### src/rtl/mult_adder_sched_pkg.sv
// Shared definitions for the multiply-adder tree sequencer: default sizing,
// the log2 helper used to derive tree latency and counter widths, and the beat tag.
package mult_adder_sched_pkg;

    localparam int DEF_TREE_SIZE = 8;
    localparam int DEF_LANE_W    = 8;
    localparam int DEF_SUM_W     = 20;
    localparam int DEF_ACC_W     = 32;
    localparam int DEF_PASSES    = 4;
    localparam int DEF_RES_DEPTH = 4;

    function automatic int clog2(input int value);
        int r;
        r = 0;
        while ((1 << r) < value) r++;
        return r;
    endfunction

    // One multiply stage plus one adder stage per tree level.
    localparam int DEF_LAT = 1 + clog2(DEF_TREE_SIZE);

    typedef struct packed {
        logic valid;
        logic last;
    } tag_t;

endpackage

### src/rtl/mult_adder_sched_if.sv
// Operand-beat input and result output handshakes of the tree sequencer.
interface mult_adder_sched_if #(
    parameter int DATA_W = 64,
    parameter int ACC_W  = 32
);
    logic              in_valid;
    logic              in_ready;
    logic [DATA_W-1:0] in_data;
    logic [DATA_W-1:0] in_kernel;
    logic              out_valid;
    logic              out_ready;
    logic [ACC_W-1:0]  out_data;
    logic              out_ovf;

    modport master (
        output in_valid, in_data, in_kernel, out_ready,
        input  in_ready, out_valid, out_data, out_ovf
    );

    modport slave (
        input  in_valid, in_data, in_kernel, out_ready,
        output in_ready, out_valid, out_data, out_ovf
    );
endinterface

### src/rtl/mult_adder_res_fifo.sv
// Result buffer between the accumulator and the conv output writer.
// Head reads as zero while empty so the output bus is clean after reset.
module mult_adder_res_fifo
    import mult_adder_sched_pkg::*;
#(
    parameter  int WIDTH = 33,
    parameter  int DEPTH = 4,
    localparam int CNT_W = clog2(DEPTH + 1)
) (
    input  logic             clock,
    input  logic             reset,
    input  logic             push,
    input  logic [WIDTH-1:0] push_data,
    input  logic             pop,
    output logic [WIDTH-1:0] head,
    output logic             empty,
    output logic [CNT_W-1:0] count
);
    localparam int PTR_W = (DEPTH > 1) ? clog2(DEPTH) : 1;

    logic [WIDTH-1:0] mem [DEPTH];
    logic [PTR_W-1:0] wr_ptr;
    logic [PTR_W-1:0] rd_ptr;
    logic             full;
    logic             do_push;
    logic             do_pop;

    function automatic logic [PTR_W-1:0] ptr_inc(input logic [PTR_W-1:0] p);
        return (p == PTR_W'(DEPTH - 1)) ? '0 : p + 1'b1;
    endfunction

    assign empty   = (count == '0);
    assign full    = (count == CNT_W'(DEPTH));
    assign do_push = push & ~full;
    assign do_pop  = pop & ~empty;
    assign head    = empty ? '0 : mem[rd_ptr];

    // NOTE: storage is deliberately not reset; only pointers and count are, and head is masked while empty.
    always_ff @(posedge clock) begin
        if (do_push) mem[wr_ptr] <= push_data;
    end

    always_ff @(posedge clock) begin
        if (reset) begin
            wr_ptr <= '0;
            rd_ptr <= '0;
            count  <= '0;
        end else begin
            if (do_push) wr_ptr <= ptr_inc(wr_ptr);
            if (do_pop)  rd_ptr <= ptr_inc(rd_ptr);
            if (do_push && !do_pop)      count <= count + 1'b1;
            else if (!do_push && do_pop) count <= count - 1'b1;
        end
    end

    // Upstream credit accounting must make this unreachable.
    assert property (@(posedge clock) disable iff (reset) !(push && full));

endmodule

### src/rtl/mult_adder_sched.sv
// Sequencer for the pipelined multiply-adder tree: admits operand beats under a
// result-slot credit, tracks them with a tag pipe, and accumulates PASSES tree sums per result.
module mult_adder_sched
    import mult_adder_sched_pkg::*;
#(
    parameter int TREE_SIZE = DEF_TREE_SIZE,
    parameter int LANE_W    = DEF_LANE_W,
    parameter int SUM_W     = DEF_SUM_W,
    parameter int ACC_W     = DEF_ACC_W,
    parameter int PASSES    = DEF_PASSES,
    parameter int RES_DEPTH = DEF_RES_DEPTH
) (
    input  logic                        clock,
    input  logic                        reset,
    mult_adder_sched_if.slave           bus,
    output logic [TREE_SIZE*LANE_W-1:0] ma_in,
    output logic [TREE_SIZE*LANE_W-1:0] ma_kernel,
    output logic                        ma_reset_n,
    input  logic [SUM_W-1:0]            ma_sum,
    input  logic                        ma_carry,
    output logic                        busy
);
    localparam int LAT  = 1 + clog2(TREE_SIZE);
    localparam int PC_W = (PASSES > 1) ? clog2(PASSES) : 1;
    localparam int OC_W = clog2(RES_DEPTH + 1);

    tag_t [LAT-1:0]   tag_pipe;
    tag_t             tag_in;
    tag_t             tag_out;
    logic [PC_W-1:0]  pass_cnt;
    logic [OC_W-1:0]  open_cnt;
    logic [OC_W-1:0]  fifo_count;
    logic [ACC_W-1:0] acc;
    logic [ACC_W-1:0] acc_next;
    logic             ovf_sticky;
    logic             ovf_next;
    logic             in_flight;
    logic             fire;
    logic             pop;
    logic             push;
    logic             group_first;
    logic             group_last;
    logic             opening;
    logic             fifo_empty;
    logic [ACC_W:0]   fifo_head;

    assign ma_in     = bus.in_data;
    assign ma_kernel = bus.in_kernel;

    assign group_first = (pass_cnt == '0);
    assign group_last  = (pass_cnt == PC_W'(PASSES - 1));

    // A new group needs a guaranteed result slot; beats inside a group never wait.
    assign bus.in_ready = ~reset & (~group_first | (open_cnt < OC_W'(RES_DEPTH)));
    assign fire         = bus.in_valid & bus.in_ready;
    assign opening      = fire & group_first;
    assign pop          = bus.out_valid & bus.out_ready;

    assign tag_in  = '{valid: fire, last: group_last};
    assign tag_out = tag_pipe[LAT-1];
    assign push    = tag_out.valid & tag_out.last;

    always_comb begin
        // NOTE: every signal gets a default first so no path leaves it unassigned (no latch).
        acc_next  = acc + ACC_W'($signed(ma_sum));
        ovf_next  = ovf_sticky | ma_carry;
        in_flight = 1'b0;
        for (int i = 0; i < LAT; i++) in_flight |= tag_pipe[i].valid;
    end

    assign busy = in_flight | ~group_first | (open_cnt != '0);

    always_ff @(posedge clock) begin
        // NOTE: clocked state uses non-blocking assignments so all registers update from pre-edge values.
        ma_reset_n <= ~reset;
        if (reset) begin
            tag_pipe   <= '0;
            pass_cnt   <= '0;
            open_cnt   <= '0;
            acc        <= '0;
            ovf_sticky <= 1'b0;
        end else begin
            tag_pipe <= {tag_pipe[LAT-2:0], tag_in};
            if (fire) pass_cnt <= group_last ? '0 : pass_cnt + 1'b1;
            if (opening && !pop)      open_cnt <= open_cnt + 1'b1;
            else if (!opening && pop) open_cnt <= open_cnt - 1'b1;
            if (tag_out.valid) begin
                acc        <= tag_out.last ? '0 : acc_next;
                ovf_sticky <= ~tag_out.last & ovf_next;
            end
        end
    end

    mult_adder_res_fifo #(
        .WIDTH (ACC_W + 1),
        .DEPTH (RES_DEPTH)
    ) u_res_fifo (
        .clock     (clock),
        .reset     (reset),
        .push      (push),
        .push_data ({ovf_next, acc_next}),
        .pop       (pop),
        .head      (fifo_head),
        .empty     (fifo_empty),
        .count     (fifo_count)
    );

    assign bus.out_valid = ~fifo_empty;
    assign {bus.out_ovf, bus.out_data} = fifo_head;

    // Buffered results always belong to open groups.
    assert property (@(posedge clock) disable iff (reset) fifo_count <= open_cnt);

endmodule

### src/flat_wrapper.sv
// flat-port wrapper written by rule: the top's interface ports become plain ports
module mult_adder_sched_flat import mult_adder_sched_pkg::*;
#(
    parameter int TREE_SIZE = DEF_TREE_SIZE,
    parameter int LANE_W    = DEF_LANE_W,
    parameter int SUM_W     = DEF_SUM_W,
    parameter int ACC_W     = DEF_ACC_W,
    parameter int PASSES    = DEF_PASSES,
    parameter int RES_DEPTH = DEF_RES_DEPTH
)
  (clock, reset, ma_in, ma_kernel, ma_reset_n, ma_sum, ma_carry, busy, bus_in_valid, bus_in_data, bus_in_kernel, bus_out_ready, bus_in_ready, bus_out_valid, bus_out_data, bus_out_ovf);
  mult_adder_sched_if #(.DATA_W(((4) * (8))), .ACC_W(ACC_W)) bus_i ();
  input  logic clock;
  input  logic reset;
  output logic [TREE_SIZE*LANE_W-1:0] ma_in;
  output logic [TREE_SIZE*LANE_W-1:0] ma_kernel;
  output logic ma_reset_n;
  input  logic [SUM_W-1:0] ma_sum;
  input  logic ma_carry;
  output logic busy;
  input wire logic [$bits(bus_i.in_valid)-1:0] bus_in_valid;
  input wire logic [$bits(bus_i.in_data)-1:0] bus_in_data;
  input wire logic [$bits(bus_i.in_kernel)-1:0] bus_in_kernel;
  input wire logic [$bits(bus_i.out_ready)-1:0] bus_out_ready;
  output wire logic [$bits(bus_i.in_ready)-1:0] bus_in_ready;
  output wire logic [$bits(bus_i.out_valid)-1:0] bus_out_valid;
  output wire logic [$bits(bus_i.out_data)-1:0] bus_out_data;
  output wire logic [$bits(bus_i.out_ovf)-1:0] bus_out_ovf;
  assign bus_i.in_valid = bus_in_valid;
  assign bus_i.in_data = bus_in_data;
  assign bus_i.in_kernel = bus_in_kernel;
  assign bus_i.out_ready = bus_out_ready;
  assign bus_in_ready = bus_i.in_ready;
  assign bus_out_valid = bus_i.out_valid;
  assign bus_out_data = bus_i.out_data;
  assign bus_out_ovf = bus_i.out_ovf;
  mult_adder_sched #(.TREE_SIZE(TREE_SIZE), .LANE_W(LANE_W), .SUM_W(SUM_W), .ACC_W(ACC_W), .PASSES(PASSES), .RES_DEPTH(RES_DEPTH)) u_core (.clock(clock), .reset(reset), .bus(bus_i), .ma_in(ma_in), .ma_kernel(ma_kernel), .ma_reset_n(ma_reset_n), .ma_sum(ma_sum), .ma_carry(ma_carry), .busy(busy));
endmodule
### config.mk
export PLATFORM = ihp-sg13g2
export DESIGN_NAME = mult_adder_sched_flat
export DESIGN_NICKNAME = d
export VERILOG_FILES = /design/src/rtl/mult_adder_sched_pkg.sv /design/src/rtl/mult_adder_sched_if.sv /design/src/rtl/mult_adder_res_fifo.sv /design/src/rtl/mult_adder_sched.sv /design/src/flat_wrapper.sv
export SDC_FILE = /design/constraint.sdc
export NUM_CORES = 1
export LEC_CHECK = 0
export ABC_AREA = 1
export BUFFER_PORTS_ARGS = -buffer_cell sg13g2_buf_2
export CAP_MARGIN = 0
export CORE_MARGIN = 30
export CORE_UTILIZATION = 50
export CTS_CLUSTER_SIZE = 8
export DETAILED_ROUTE_END_ITERATION = 8
export MAX_ROUTING_LAYER = Metal4
export PLACE_DENSITY = 0.75
export SYNTH_ARGS = -nofsm -noshare
export SYNTH_HDL_FRONTEND = slang
export SYNTH_SLANG_ARGS = --single-unit
### constraint.sdc
create_clock -name clock -period 2.45 [get_ports clock]
set_clock_uncertainty 0.2 [all_clocks]
set_input_delay 0.1225 -clock clock [delete_from_list [all_inputs] [get_ports clock]]
set_output_delay 0.1225 -clock clock [all_outputs]
set_load 0.005 [all_outputs]
==> results of run 1 <==
-- power breakdown --
group          switching (W)  total [W]  internal, W
Sequential         0.0000439    0.00403      0.00398
Combinational       0.000866    0.00137     0.000502
Clock               0.000956    0.00290      0.00194
Total                0.00187    0.00829      0.00643
-- flip-flops by register name, indices dropped and copies added (netlist names), 2 cells and up, named ones only --
name                      count
u_core.pass_cnt               2
u_core.acc                   32
u_core.u_res_fifo.mem       132
u_core.u_res_fifo.rd_ptr      2
u_core.u_res_fifo.count       3
u_core.u_res_fifo.wr_ptr      2
u_core.open_cnt               3
u_core.tag_out                2
u_core.tag_pipe               6
-- per-stage QoR --
stage / total power [W] / util (%)
final: 0.00829 / 60.1
after global routing: 0.00865 / 60.1
after CTS: 0.00833 / 59.6
after detailed placement: 0.00541 / 54.6
after global placement: 0.00539 / 54.6
after floorplan: 0.00476 / -
-- timing repair --
item / in CTS / in global routing
setup buffers: 25 / 19
setup endpoints to repair: 5 / 51
hold buffers: 9 / 0
endpoints found under the hold margin: 37 / 0
cloned: 0 / 0
pin swaps: 3 / 14
gates resized for setup: 1 / 22
-- path summary, 6_finish.rpt --
check | to
worst max-delay path | u_core.u_res_fifo.mem[2][31]$_DFFE_PP_
worst min-delay path | u_core.u_res_fifo.mem[3][8]$_DFFE_PP_
worst max register to register | u_core.u_res_fifo.mem[2][31]$_DFFE_PP_
worst min register to register | u_core.tag_out[0]$_SDFF_PP0_
-- critical path, delay by kind of cell, from the launching register on --
| kind | cells | cell delay, ps |
|---|---|---|
| AND/OR/NAND/NOR | 25 | 1530 |
| flip-flops | 1 | 200 |
| buffers and inverters | 2 | 190 |
| XOR/XNOR | 1 | 140 |
| AO/OA/AOI/OAI | 1 | 80 |
-- area by class of cell --
type / count / share of cell area (%)
clock buffers: 49 / 6.69
clock inverters: 4 / 0.0969
inverters: 119 / 2.91
multi-input cells: 817 / 33.4
flip-flops and latches: 188 / 41.0
tie cells: 252 / 8.14
repair buffers: 209 / 7.74
-- cells in the final DEF (no fill, tap or decap), types with 15 or more instances in the layout --
cell,instances
a21oi_1,194
tiehi,188
dfrbpq_1,187
nor2_1,178
buf_1,128
inv_1,120
nand2_1,85
o21ai_1,78
buf_2,70
tielo,64
nand2b_1,51
nand3_1,42
nand2_2,41
buf_8,33
a22oi_1,28
xor2_1,22
xnor2_1,20
buf_16,16
nor3_1,15
-- metal layers --
metal	wire length (um)	up-vias	GRT usage [%]
Metal4	960	0	0.219
Metal2	20300	3814	18.7
Metal3	15300	168	11.3
Metal1	-	4664	-
Metal5	0	-	-
-- cells by family after synthesis --
| family | Yosys count |
|---|---|
| buffers and inverters | 316 |
| AO/OA/AOI/OAI | 313 |
| flip-flops | 188 |
| multiplexers | 14 |
| AND/OR/NAND/NOR | 448 |
| other | 2 |
| XOR/XNOR | 42 |
==> impl_results.rst, run 1 <==
.. list-table::
   :header-rows: 1

   * - Metric
     - Value
   * - Remaining global-route overflow
     - 0
   * - Post-synthesis sequential element count
     - 188
   * - Max-slew headroom at the worst pin
     - about 73%
   * - Worst Tran Pin Value
     - between 600 and 700 ps
   * - Wire length of the first global-routing pass
     - 56900 um
   * - Worst Path Required
     - 2500 ps
   * - Leading cell type by number of instances after synthesis
     - a21oi_1
   * - Worst slack at placement
     - -23.8 ps
   * - Synthesized-area fraction occupied by ao, oa, aoi and oai cells
     - 15.3%
   * - Crit path from
     - u_core.acc[1]$_SDFFE_PP0P_
   * - Clock transition at the register clock pins on the worst setup and hold paths after CTS
     - 30 ps
   * - Worst ir drop on vdd
     - roughly 7.4 mV
   * - Leakage power
     - roughly 1100 nW
   * - WP data arrival
     - roughly 2500 ps
   * - Max cap viols
     - 0
   * - Worst-case setup margin in the final layout
     - -41.9 ps
   * - Reg-to-reg startpoint
     - u_core.acc[1]$_SDFFE_PP0P_
   * - Hold_ws
     - approximately 35 ps
   * - CP max-delay cell
     - dfrbpq_2
   * - Top cell by count, worst path
     - nand2_2
   * - Well-Tap Cells
     - 0
   * - Level count of the clock H-tree
     - 5
   * - Multi-input combinational cell area
     - 7520 um2
   * - Area leader, netlist
     - dfrbpq_1
   * - Number of buffers inserted during clock tree synthesis
     - 49
   * - Floorplan row count
     - 51
   * - Number of antenna violations at the first check in global routing
     - 0
   * - Port-buffer cells
     - 61
   * - Count of synthesis-stage warnings from yosys
     - 1
   * - Number of detailed-route iterations in the first pass
     - 5
   * - Mean routed wirelength per cell
     - 22.3 um
   * - Number of cells traversed by the worst register-to-register path
     - 29
   * - Xor and xnor fraction of the mapped netlist area
     - 3.22%
   * - Final critical delay including setup and external delays
     - 2490 ps
   * - Largest family of logic cells by synthesized area
     - simple AND/OR/NAND/NOR gates
   * - Peak Freq
     - around 0.4 GHz
   * - Number of global-route vias before repair
     - between 8000 and 9000
   * - Number of vias per cell after detailed routing
     - 5.28
   * - Vias post-DR
     - about 8600
   * - Maximum number of pins on one net before global-route repair
     - 17
   * - Most used flip-flop cell after synthesis
     - dfrbpq_1
   * - DIE AREA
     - 64800 um2
   * - Number of nets still failing antenna checks after routing
     - 0
   * - Hold Path Depth
     - 5
   * - Clock tree from TritonCTS
     - done
   * - Effective utilization at floorplan
     - between 50% and 60%
   * - Source of the worst hold timing path
     - ma_sum[8]
   * - Number of antenna diodes
     - 0
   * - Element type at the critical path end
     - flip-flop
   * - Number of max-fanout violations in the final report
     - 1
   * - Number of setup violations in the final report
     - 8
   * - Count of cell types in the netlist
     - 29
   * - Final period util
     - 102%
   * - Total routing usage reported by global routing
     - between 10 and 15%
   * - Top-Level Pins
     - 254
   * - Number of fill cells
     - between 1500 and 2000
   * - Status
     - finished with violations
   * - Synthesized netlist cell count
     - 1323
   * - Number of violations reported at the end of detailed-routing iteration 0
     - 394
   * - Class of the most critical hold timing path
     - input port to flip-flop
   * - Area fraction in and, or, nand and nor cells after synthesis
     - 19.4%
   * - Violated checks
     - fanout limit, setup timing
   * - Stage delay of the slowest cell on the critical path
     - 200 ps
   * - Placed cells
     - 1538
   * - Clock Sinks
     - 188
   * - Part of the Yosys area used for sequential elements
     - approximately 50%
   * - Hold Vio Cnt, Final
     - 0
   * - Mean instance size in the synthesized netlist
     - 14.3 um2
   * - Number of standard cells in the final layout excluding fillers
     - 1638
   * - CTS root buf
     - buf_8
   * - Post-layout net count
     - about 1700
   * - Crit start category
     - flip-flop
   * - Max-slew violation count
     - 0
   * - Area delta synth->final
     - 18.8%
   * - Commonest cells post-synth
     - a21oi_1 (205), dfrbpq_1 (188), buf_1 (184), nor2_1 (178), inv_1 (118)
   * - Width of the die
     - 255 um
   * - DP Wirelength
     - 27900 um
   * - Max Root-Sink Buffers
     - 3
   * - Remaining DRCs
     - 0
   * - Largest cells by area after synthesis
     - dfrbpq_1 (49%), a21oi_1 (9.8%), buf_1 (7.1%)
   * - Unrepaired setup endpoints after global routing
     - yes
   * - Design Area, Final
     - 22500 um2
   * - Mux share of post-synthesis cell area
     - 1.34%
   * - Biggest fanout along the worst timing path
     - 4
   * - Critical Setup Path Class
     - flip-flop to flip-flop
   * - Post-synthesis instance area
     - 18900 um2
   * - Post-place instance area
     - 20400 um2
   * - Final weighted congestion in routability-driven placement
     - 0.614
   * - Placeable Area
     - 37400 um2
   * - Worst reg2reg setup slack
     - -40 ps
   * - Clock latency on the worst-skew pair
     - 370 ps
   * - Setup TNS after final layout
     - -256 ps
   * - Fraction of synthesized cell area taken by the top area cell type
     - 48.7%
   * - Flip-flop and latch area
     - 9210 um2
   * - Fraction of layout instances using a drive strength above 1
     - 11.4%
   * - Die boundary height
     - 255 um
   * - Power density normalized to cell area
     - 369 nW/um2
   * - Routed Wire Length
     - approximately 37000 um
No activity file was read; power rests on OpenSTA's default activity.
==> run 2, diff against run 1 <==
Settings changed: BUFFER_PORTS_ARGS -buffer_cell sg13g2_buf_2 to unset, DONT_BUFFER_PORTS set to 1, PLACE_DENSITY 0.75 to 0.67.
==> run 2 against run 1 <==
The run ends with hold timing, fanout limit unresolved; flip-flop and latch count stayed put; non-clock buffer count is 60 lower; count of clock-buffer cells in the layout stayed put; clock power hardly changed; via count is 3.5% lower; design area is 1.6% lower; critical endpoint is now u_core.u_res_fifo.mem[0][29]$_DFFE_PP_.
==> impl_results.rst, run 2 (same netlist as run 1, synthesis figures left out) <==
.. list-table::
   :header-rows: 1

   * - Metric
     - Value
   * - Unrepaired setup endpoints after global routing
     - yes (unchanged)
   * - Worst slack at placement
     - -0.350 ps (was -23.8 ps)
   * - Worst ir drop on vdd
     - 20.8 mV (was 7.41 mV)
   * - Element type at the critical path end
     - flip-flop (unchanged)
   * - DP Wirelength
     - 27700 um (was 27900 um)
   * - Remaining DRCs
     - 0 (unchanged)
   * - Max-slew violation count
     - 0 (unchanged)
   * - Mean routed wirelength per cell
     - 23.0 um (was 22.3 um)
   * - Number of buffers inserted during clock tree synthesis
     - 49 (unchanged)
   * - Biggest fanout along the worst timing path
     - 4 (unchanged)
   * - Final critical delay including setup and external delays
     - 2410 ps (was 2490 ps)
   * - Hold_ws
     - -10.0 ps (was 35.3 ps)
   * - Most common cell after layout, fill and taps aside
     - a21oi_1 (unchanged)
   * - CP max-delay cell
     - dfrbpq_2 (unchanged)
   * - Wire length of the first global-routing pass
     - 55100 um (was 56900 um)
   * - Area delta synth->final
     - 16.9% (was 18.8%)
   * - Well-Tap Cells
     - 0 (unchanged)
   * - Clock tree from TritonCTS
     - done (unchanged)
   * - Critical Setup Path Class
     - flip-flop to flip-flop (unchanged)
   * - Status
     - finished with violations (unchanged)
   * - Number of setup violations in the final report
     - 0 (was 8)
   * - Multi-input combinational cell area
     - 7490 um2 (was 7520 um2)
   * - Number of violations reported at the end of detailed-routing iteration 0
     - 271 (was 394)
   * - Flip-flop and latch area
     - 9210 um2 (unchanged)
   * - Leakage power
     - 1070 nW (was 1060 nW)
   * - Fraction of layout instances using a drive strength above 1
     - 7.98% (was 11.4%)
   * - Violated checks
     - hold timing, fanout limit (was fanout limit, setup timing)
   * - Floorplan row count
     - 51 (unchanged)
   * - Number of flip-flops in the largest register
     - 132 (unchanged)
   * - Clock Sinks
     - 188 (unchanged)
   * - Die boundary height
     - 255 um (unchanged)
   * - Largest registers
     - u_core.u_res_fifo.mem (132), u_core.acc (32), u_core.tag_pipe (6) (unchanged)
   * - Routed Wire Length
     - 36300 um (was 36600 um)
   * - Remaining global-route overflow
     - 0 (unchanged)
   * - Number of global-route vias before repair
     - 8501 (was 8705)
   * - Worst Tran Pin Value
     - 446 ps (was 673 ps)
   * - Number of nets still failing antenna checks after routing
     - 0 (unchanged)
   * - Peak Freq
     - 0.416 GHz (was 0.401 GHz)
   * - Max-slew headroom at the worst pin
     - 82.2% (was 73.2%)
   * - Effective utilization at floorplan
     - 50.6% (unchanged)
   * - Number of cells traversed by the worst register-to-register path
     - 28 (was 29)
   * - Post-layout net count
     - 1665 (was 1725)
   * - Placeable Area
     - 37400 um2 (unchanged)
   * - CTS root buf
     - buf_8 (unchanged)
   * - Clock latency on the worst-skew pair
     - 370 ps (about the same)
   * - Width of the die
     - 255 um (unchanged)
   * - Top-Level Pins
     - 254 (unchanged)
   * - Total routing usage reported by global routing
     - 9.97% (was 10.2%)
   * - Worst-case setup margin in the final layout
     - 44.6 ps (was -41.9 ps)
   * - Stage delay of the slowest cell on the critical path
     - 200 ps (about the same)
   * - Crit start category
     - flip-flop (unchanged)
   * - Hold Path Depth
     - 2 (was 5)
   * - Power density normalized to cell area
     - 363 nW/um2 (was 369 nW/um2)
   * - Number of fill cells
     - 2034 (was 1997)
   * - Hold Vio Cnt, Final
     - 2 (was 0)
   * - Final weighted congestion in routability-driven placement
     - 0.653 (was 0.614)
   * - Number of detailed-route iterations in the first pass
     - 4 (was 5)
   * - Highest-count cells in the layout ignoring fill and taps
     - a21oi_1 (199), tiehi (188), dfrbpq_1 (187), nor2_1 (178), inv_1 (120) (was a21oi_1 (194), tiehi (188), dfrbpq_1 (187), nor2_1 (178), buf_1 (128))
   * - Number of antenna violations at the first check in global routing
     - 0 (unchanged)
   * - Final period util
     - 98.2% (was 102%)
   * - Worst Path Required
     - 2490 ps (was 2500 ps)
   * - Class of the most critical hold timing path
     - input port to flip-flop (unchanged)
   * - Max Root-Sink Buffers
     - 3 (unchanged)
   * - Vias post-DR
     - 8342 (was 8646)
   * - Clock transition at the register clock pins on the worst setup and hold paths after CTS
     - 30 ps (about the same)
   * - Number of vias per cell after detailed routing
     - 5.29 (was 5.28)
   * - Max cap viols
     - 0 (unchanged)
   * - Post-place instance area
     - 20000 um2 (was 20400 um2)
   * - Number of max-fanout violations in the final report
     - 1 (unchanged)
   * - WP data arrival
     - 2440 ps (was 2540 ps)
   * - Design Area, Final
     - 22100 um2 (was 22500 um2)
   * - Number of antenna diodes
     - 0 (unchanged)
   * - Top cell by count, worst path
     - nand2_2 (unchanged)
   * - Maximum number of pins on one net before global-route repair
     - 52 (was 17)
   * - Level count of the clock H-tree
     - 5 (unchanged)
   * - Port-buffer cells
     - 0 (was 61)
   * - DIE AREA
     - 64800 um2 (unchanged)
   * - Largest register by flop count
     - u_core.u_res_fifo.mem (unchanged)
-- run 2: worst max-delay path, delay by kind of cell (launching register included) --
kind,cells,cell delay [ps]
flip-flops,1,200
AO/OA/AOI/OAI,1,40
AND/OR/NAND/NOR,25,1540
XOR/XNOR,2,300
-- run 2: layout make-up --
cell class | instances | area share [%]
clock inverters | 4 | 0.0984
inverters | 119 | 2.95
tie cells | 252 | 8.27
multi-input cells | 817 | 33.8
repair buffers | 149 | 6.41
clock buffers | 49 | 6.80
flip-flops and latches | 188 | 41.6
-- run 2: routing by layer --
layer / track usage [%] / vias to the layer above / wire (um)
Metal3: 11.5 / 123 / 15800
Metal4: 0.239 / 0 / 640
Metal1: - / 4545 / -
Metal5: - / - / 0
Metal2: 17.7 / 3674 / 19900
-- run 2: report_power, final --
part | internal [W] | switching (W)
combinational | 0.000294 | 0.000805
clock | 0.00194 | 0.000952
sequential | 0.00398 | 0.0000432
total | 0.00622 | 0.00180
-- run 2: per-stage QoR --
step                power, W  utilization (%)  TNS, ps  std cells
global placement     0.00513             53.4        0       1477
CTS                  0.00810             58.6        0       1556
detailed placement   0.00515             53.4   -0.350       1477
global route         0.00837             59.2    -3700       1578
floorplan            0.00476                -        0       1573
finish               0.00802             59.2        0       1578
-- run 2: final timing paths --
kind	from	endpoint	slack, ps
worst min-delay path	reset	u_core.acc[31]$_SDFFE_PP0P_	-10
worst max-delay path	u_core.acc[1]$_SDFFE_PP0P_	u_core.u_res_fifo.mem[0][29]$_DFFE_PP_	40
worst min register to register	u_core.tag_pipe[0]$_SDFF_PP0_	u_core.tag_pipe[2]$_SDFF_PP0_	60
worst max register to register	u_core.acc[1]$_SDFFE_PP0P_	u_core.u_res_fifo.mem[0][29]$_DFFE_PP_	40
-- run 2: timing repair --
action / CTS / global route
hold buffers: 26 / 0
resized for setup: 0 / 19
setup buffers: 0 / 11
endpoints found under the hold margin: 148 / 0
setup endpoints to repair: 0 / 54
==> run 3, diff against run 2 <==
Settings changed: HOLD_SLACK_MARGIN set to 0.08, PLACE_DENSITY 0.67 to 0.71.
==> run 3 against run 2 <==
The run ends with fanout limit, setup timing unresolved; core utilization grew 4.8 points; fmax is 3.4% lower; count of clock-buffer cells in the layout is the same; critical path type unchanged; global-route usage rose by 1.5 points; largest power group unchanged; register-to-register slack got worse by 90 ps.
==> impl_results.rst, run 3 (same netlist as run 1, synthesis figures left out) <==
.. list-table::
   :header-rows: 1

   * - Metric
     - Value
   * - Status
     - finished with violations (unchanged)
   * - Violated checks
     - fanout limit, setup timing (was hold timing, fanout limit)
   * - Max cap viols
     - 0 (unchanged)
   * - Effective utilization at floorplan
     - 50.6% (unchanged)
   * - Top cell by count, worst path
     - nand2_2 (unchanged)
   * - Routed length on Metal4
     - 944 um (was 640 um)
   * - Remaining global-route overflow
     - 0 (unchanged)
   * - Clock tree from TritonCTS
     - done (unchanged)
   * - Element type at the critical path end
     - flip-flop (unchanged)
   * - Worst slack at placement
     - -20.0 ps (was -0.350 ps)
   * - Final critical delay including setup and external delays
     - 2490 ps (was 2410 ps)
   * - CP max-delay cell
     - dfrbpq_1 (was dfrbpq_2)
   * - Number of antenna diodes
     - 0 (unchanged)
   * - Number of violations reported at the end of detailed-routing iteration 0
     - 450 (was 271)
   * - Worst-case setup margin in the final layout
     - -41.2 ps (was 44.6 ps)
   * - Crit path from
     - u_core.acc[3]$_SDFFE_PP0P_ (was u_core.acc[1]$_SDFFE_PP0P_)
   * - Crit start category
     - flip-flop (unchanged)
   * - Post-place instance area
     - 19800 um2 (was 20000 um2)
   * - Number of setup violations in the final report
     - 9 (was 0)
   * - Number of fill cells
     - 1878 (was 2034)
   * - Top-Level Pins
     - 254 (unchanged)
   * - Floorplan row count
     - 51 (unchanged)
   * - Number of antenna violations at the first check in global routing
     - 0 (unchanged)
   * - Maximum number of pins on one net before global-route repair
     - 52 (unchanged)
   * - Peak Freq
     - 0.401 GHz (was 0.416 GHz)
   * - Largest registers
     - u_core.u_res_fifo.mem (132), u_core.acc (32), u_core.tag_pipe (6) (unchanged)
   * - Number of buffers inserted during clock tree synthesis
     - 49 (unchanged)
   * - Flip-flop and latch area
     - 9210 um2 (about the same)
   * - Design Area, Final
     - 23900 um2 (was 22100 um2)
   * - Width of the die
     - 255 um (unchanged)
   * - Number of vias per cell after detailed routing
     - 5.27 (was 5.29)
   * - Max Root-Sink Buffers
     - 3 (unchanged)
   * - Number of cells traversed by the worst register-to-register path
     - 28 (unchanged)
   * - Total routing usage reported by global routing
     - 11.5% (was 9.97%)
   * - Placeable Area
     - 37400 um2 (unchanged)
   * - Wire length on Metal2
     - 23900 um (was 19900 um)
   * - Mean routed wirelength per cell
     - 24.9 um (was 23.0 um)
   * - Area delta synth->final
     - 26.3% (was 16.9%)
   * - Setup TNS after final layout
     - -276 ps (was 0 ps)
   * - WP data arrival
     - 2550 ps (was 2440 ps)
   * - Well-Tap Cells
     - 0 (unchanged)
   * - Max-slew violation count
     - 0 (unchanged)
   * - Hold Vio Cnt, Final
     - 0 (was 2)
   * - Final weighted congestion in routability-driven placement
     - 0.632 (was 0.653)
   * - Class of the most critical hold timing path
     - flip-flop to flip-flop (was input port to flip-flop)
   * - Port-buffer cells
     - 0 (unchanged)
   * - Number of flip-flops in the largest register
     - 132 (unchanged)
   * - Max-slew headroom at the worst pin
     - 83.8% (was 82.2%)
   * - Largest register by flop count
     - u_core.u_res_fifo.mem (unchanged)
   * - Power density normalized to cell area
     - 339 nW/um2 (was 363 nW/um2)
   * - Final period util
     - 102% (was 98.2%)
   * - Post-layout net count
     - 1789 (was 1665)
   * - Number of max-fanout violations in the final report
     - 1 (unchanged)
   * - Worst Tran Pin Value
     - 405 ps (was 446 ps)
   * - Worst setup endpoint
     - u_core.u_res_fifo.mem[0][31]$_DFFE_PP_ (was u_core.u_res_fifo.mem[0][29]$_DFFE_PP_)
   * - Stage delay of the slowest cell on the critical path
     - 200 ps (about the same)
   * - Clock Sinks
     - 188 (unchanged)
   * - Number of global-route vias before repair
     - 9116 (was 8501)
   * - Level count of the clock H-tree
     - 5 (unchanged)
   * - Most common cell after layout, fill and taps aside
     - tiehi (was a21oi_1)
   * - Worst Path Required
     - 2510 ps (was 2490 ps)
   * - Power consumption
     - 0.00810 W (was 0.00802 W)
   * - Endpoint of the worst register-to-register path
     - u_core.u_res_fifo.mem[0][31]$_DFFE_PP_ (was u_core.u_res_fifo.mem[0][29]$_DFFE_PP_)
   * - Biggest fanout along the worst timing path
     - 4 (unchanged)
   * - Leakage power
     - 1000 nW (was 1070 nW)
   * - CTS root buf
     - buf_8 (unchanged)
   * - Worst ir drop on vdd
     - 6.55 mV (was 20.8 mV)
   * - Vias post-DR
     - 8965 (was 8342)
   * - Clock transition at the register clock pins on the worst setup and hold paths after CTS
     - 30 ps (about the same)
   * - Number of detailed-route iterations in the first pass
     - 4 (unchanged)
   * - DP Wirelength
     - 26900 um (was 27700 um)
   * - Die boundary height
     - 255 um (unchanged)
   * - Multi-input combinational cell area
     - 7600 um2 (was 7490 um2)
   * - Routed Wire Length
     - 42500 um (was 36300 um)
   * - Number of nets still failing antenna checks after routing
     - 0 (unchanged)
   * - Critical Setup Path Class
     - flip-flop to flip-flop (unchanged)
   * - Worst reg2reg setup slack
     - -40 ps (was 40 ps)
   * - Wire length of the first global-routing pass
     - 62700 um (was 55100 um)
   * - Remaining DRCs
     - 0 (unchanged)
   * - DIE AREA
     - 64800 um2 (unchanged)
   * - Highest-count cells in the layout ignoring fill and taps
     - tiehi (188), dfrbpq_1 (186), a21oi_1 (184), nor2_1 (178), buf_1 (141) (was a21oi_1 (199), tiehi (188), dfrbpq_1 (187), nor2_1 (178), inv_1 (120))
   * - Reg-to-reg startpoint
     - u_core.acc[3]$_SDFFE_PP0P_ (was u_core.acc[1]$_SDFFE_PP0P_)
   * - Clock latency on the worst-skew pair
     - 380 ps (was 370 ps)
   * - Fraction of layout instances using a drive strength above 1
     - 8.52% (was 7.98%)
   * - Unrepaired setup endpoints after global routing
     - yes (unchanged)
   * - Metal3 wirelength from detailed routing
     - 17600 um (was 15800 um)
-- run 3: changes by cell type in the layout (fill, tap and decap cells not counted), moves of 3 or more --
cell,change
buf_4,-4
a21oi_1,-15
nand2_1,-8
buf_1,+36
nand2_2,+8
dlygate4sd3_1,+93
buf_8,-3
a21oi_2,+15
-- run 3: worst min-delay path by stage --
stage	from	end	slack [ps]	cells after the start
finish	u_core.tag_pipe[1]$_SDFF_PP0_	u_core.tag_pipe[3]$_SDFF_PP0_	80	1
global route	u_core.tag_pipe[1]$_SDFF_PP0_	u_core.tag_pipe[3]$_SDFF_PP0_	90	1
CTS	u_core.tag_pipe[1]$_SDFF_PP0_	u_core.tag_pipe[3]$_SDFF_PP0_	80	1
detailed placement	reset	u_core.tag_pipe[3]$_SDFF_PP0_	1	1
global placement	reset	u_core.pass_cnt[0]$_SDFFE_PP0P_	-0.3	1
floorplan	u_core.tag_pipe[4]$_SDFF_PP0_	u_core.tag_out[0]$_SDFF_PP0_	50	1
-- run 3: repair_timing --
action,CTS,global route
endpoints found under the setup margin,6,57
pin swaps,5,17
hold buffers,122,0
setup buffers,18,37
gates resized for setup,1,47
hold endpoints to repair,252,0
-- run 3: critical path, delay by kind of cell (launching register included) --
family / cells / cell delay (ps)
and+or+nand+nor: 25 / 1750
DFF: 1 / 200
buffers and inverters: 2 / 130
AOI/OAI and AO/OA: 1 / 80
-- run 3: final cells by class --
cell class | instances | share of cell area, %
Clock inverter | 4 | 0.0911
Sequential cell | 188 | 38.5
Inverter | 119 | 2.74
Timing Repair Buffer | 273 | 12.9
Clock buffer | 49 | 6.29
Multi-Input combinational cell | 817 | 31.8
Tie cell | 252 | 7.65
-- run 3: power by group --
| group | switching [W] | internal (W) |
|---|---|---|
| logic | 0.000821 | 0.000368 |
| registers | 0.0000466 | 0.00398 |
| clock network | 0.000939 | 0.00194 |
-- run 3: metrics by stage --
step	hold WS (ps)	utilization [%]	std cells
5_1_grt	93.4	64.0	1702
2_1_floorplan	46.4	-	1573
3_3_place_gp	-0.304	53.0	1468
3_5_place_dp	1.04	53.0	1468
6_report	82.8	64.0	1702
4_1_cts	82.5	62.7	1661
-- run 3: metal layers --
metal	GRT usage, %	part of all wire (%)
Metal2	21.1	56
Metal3	12.7	41
Metal4	0.279	2.2
Metal5	-	0
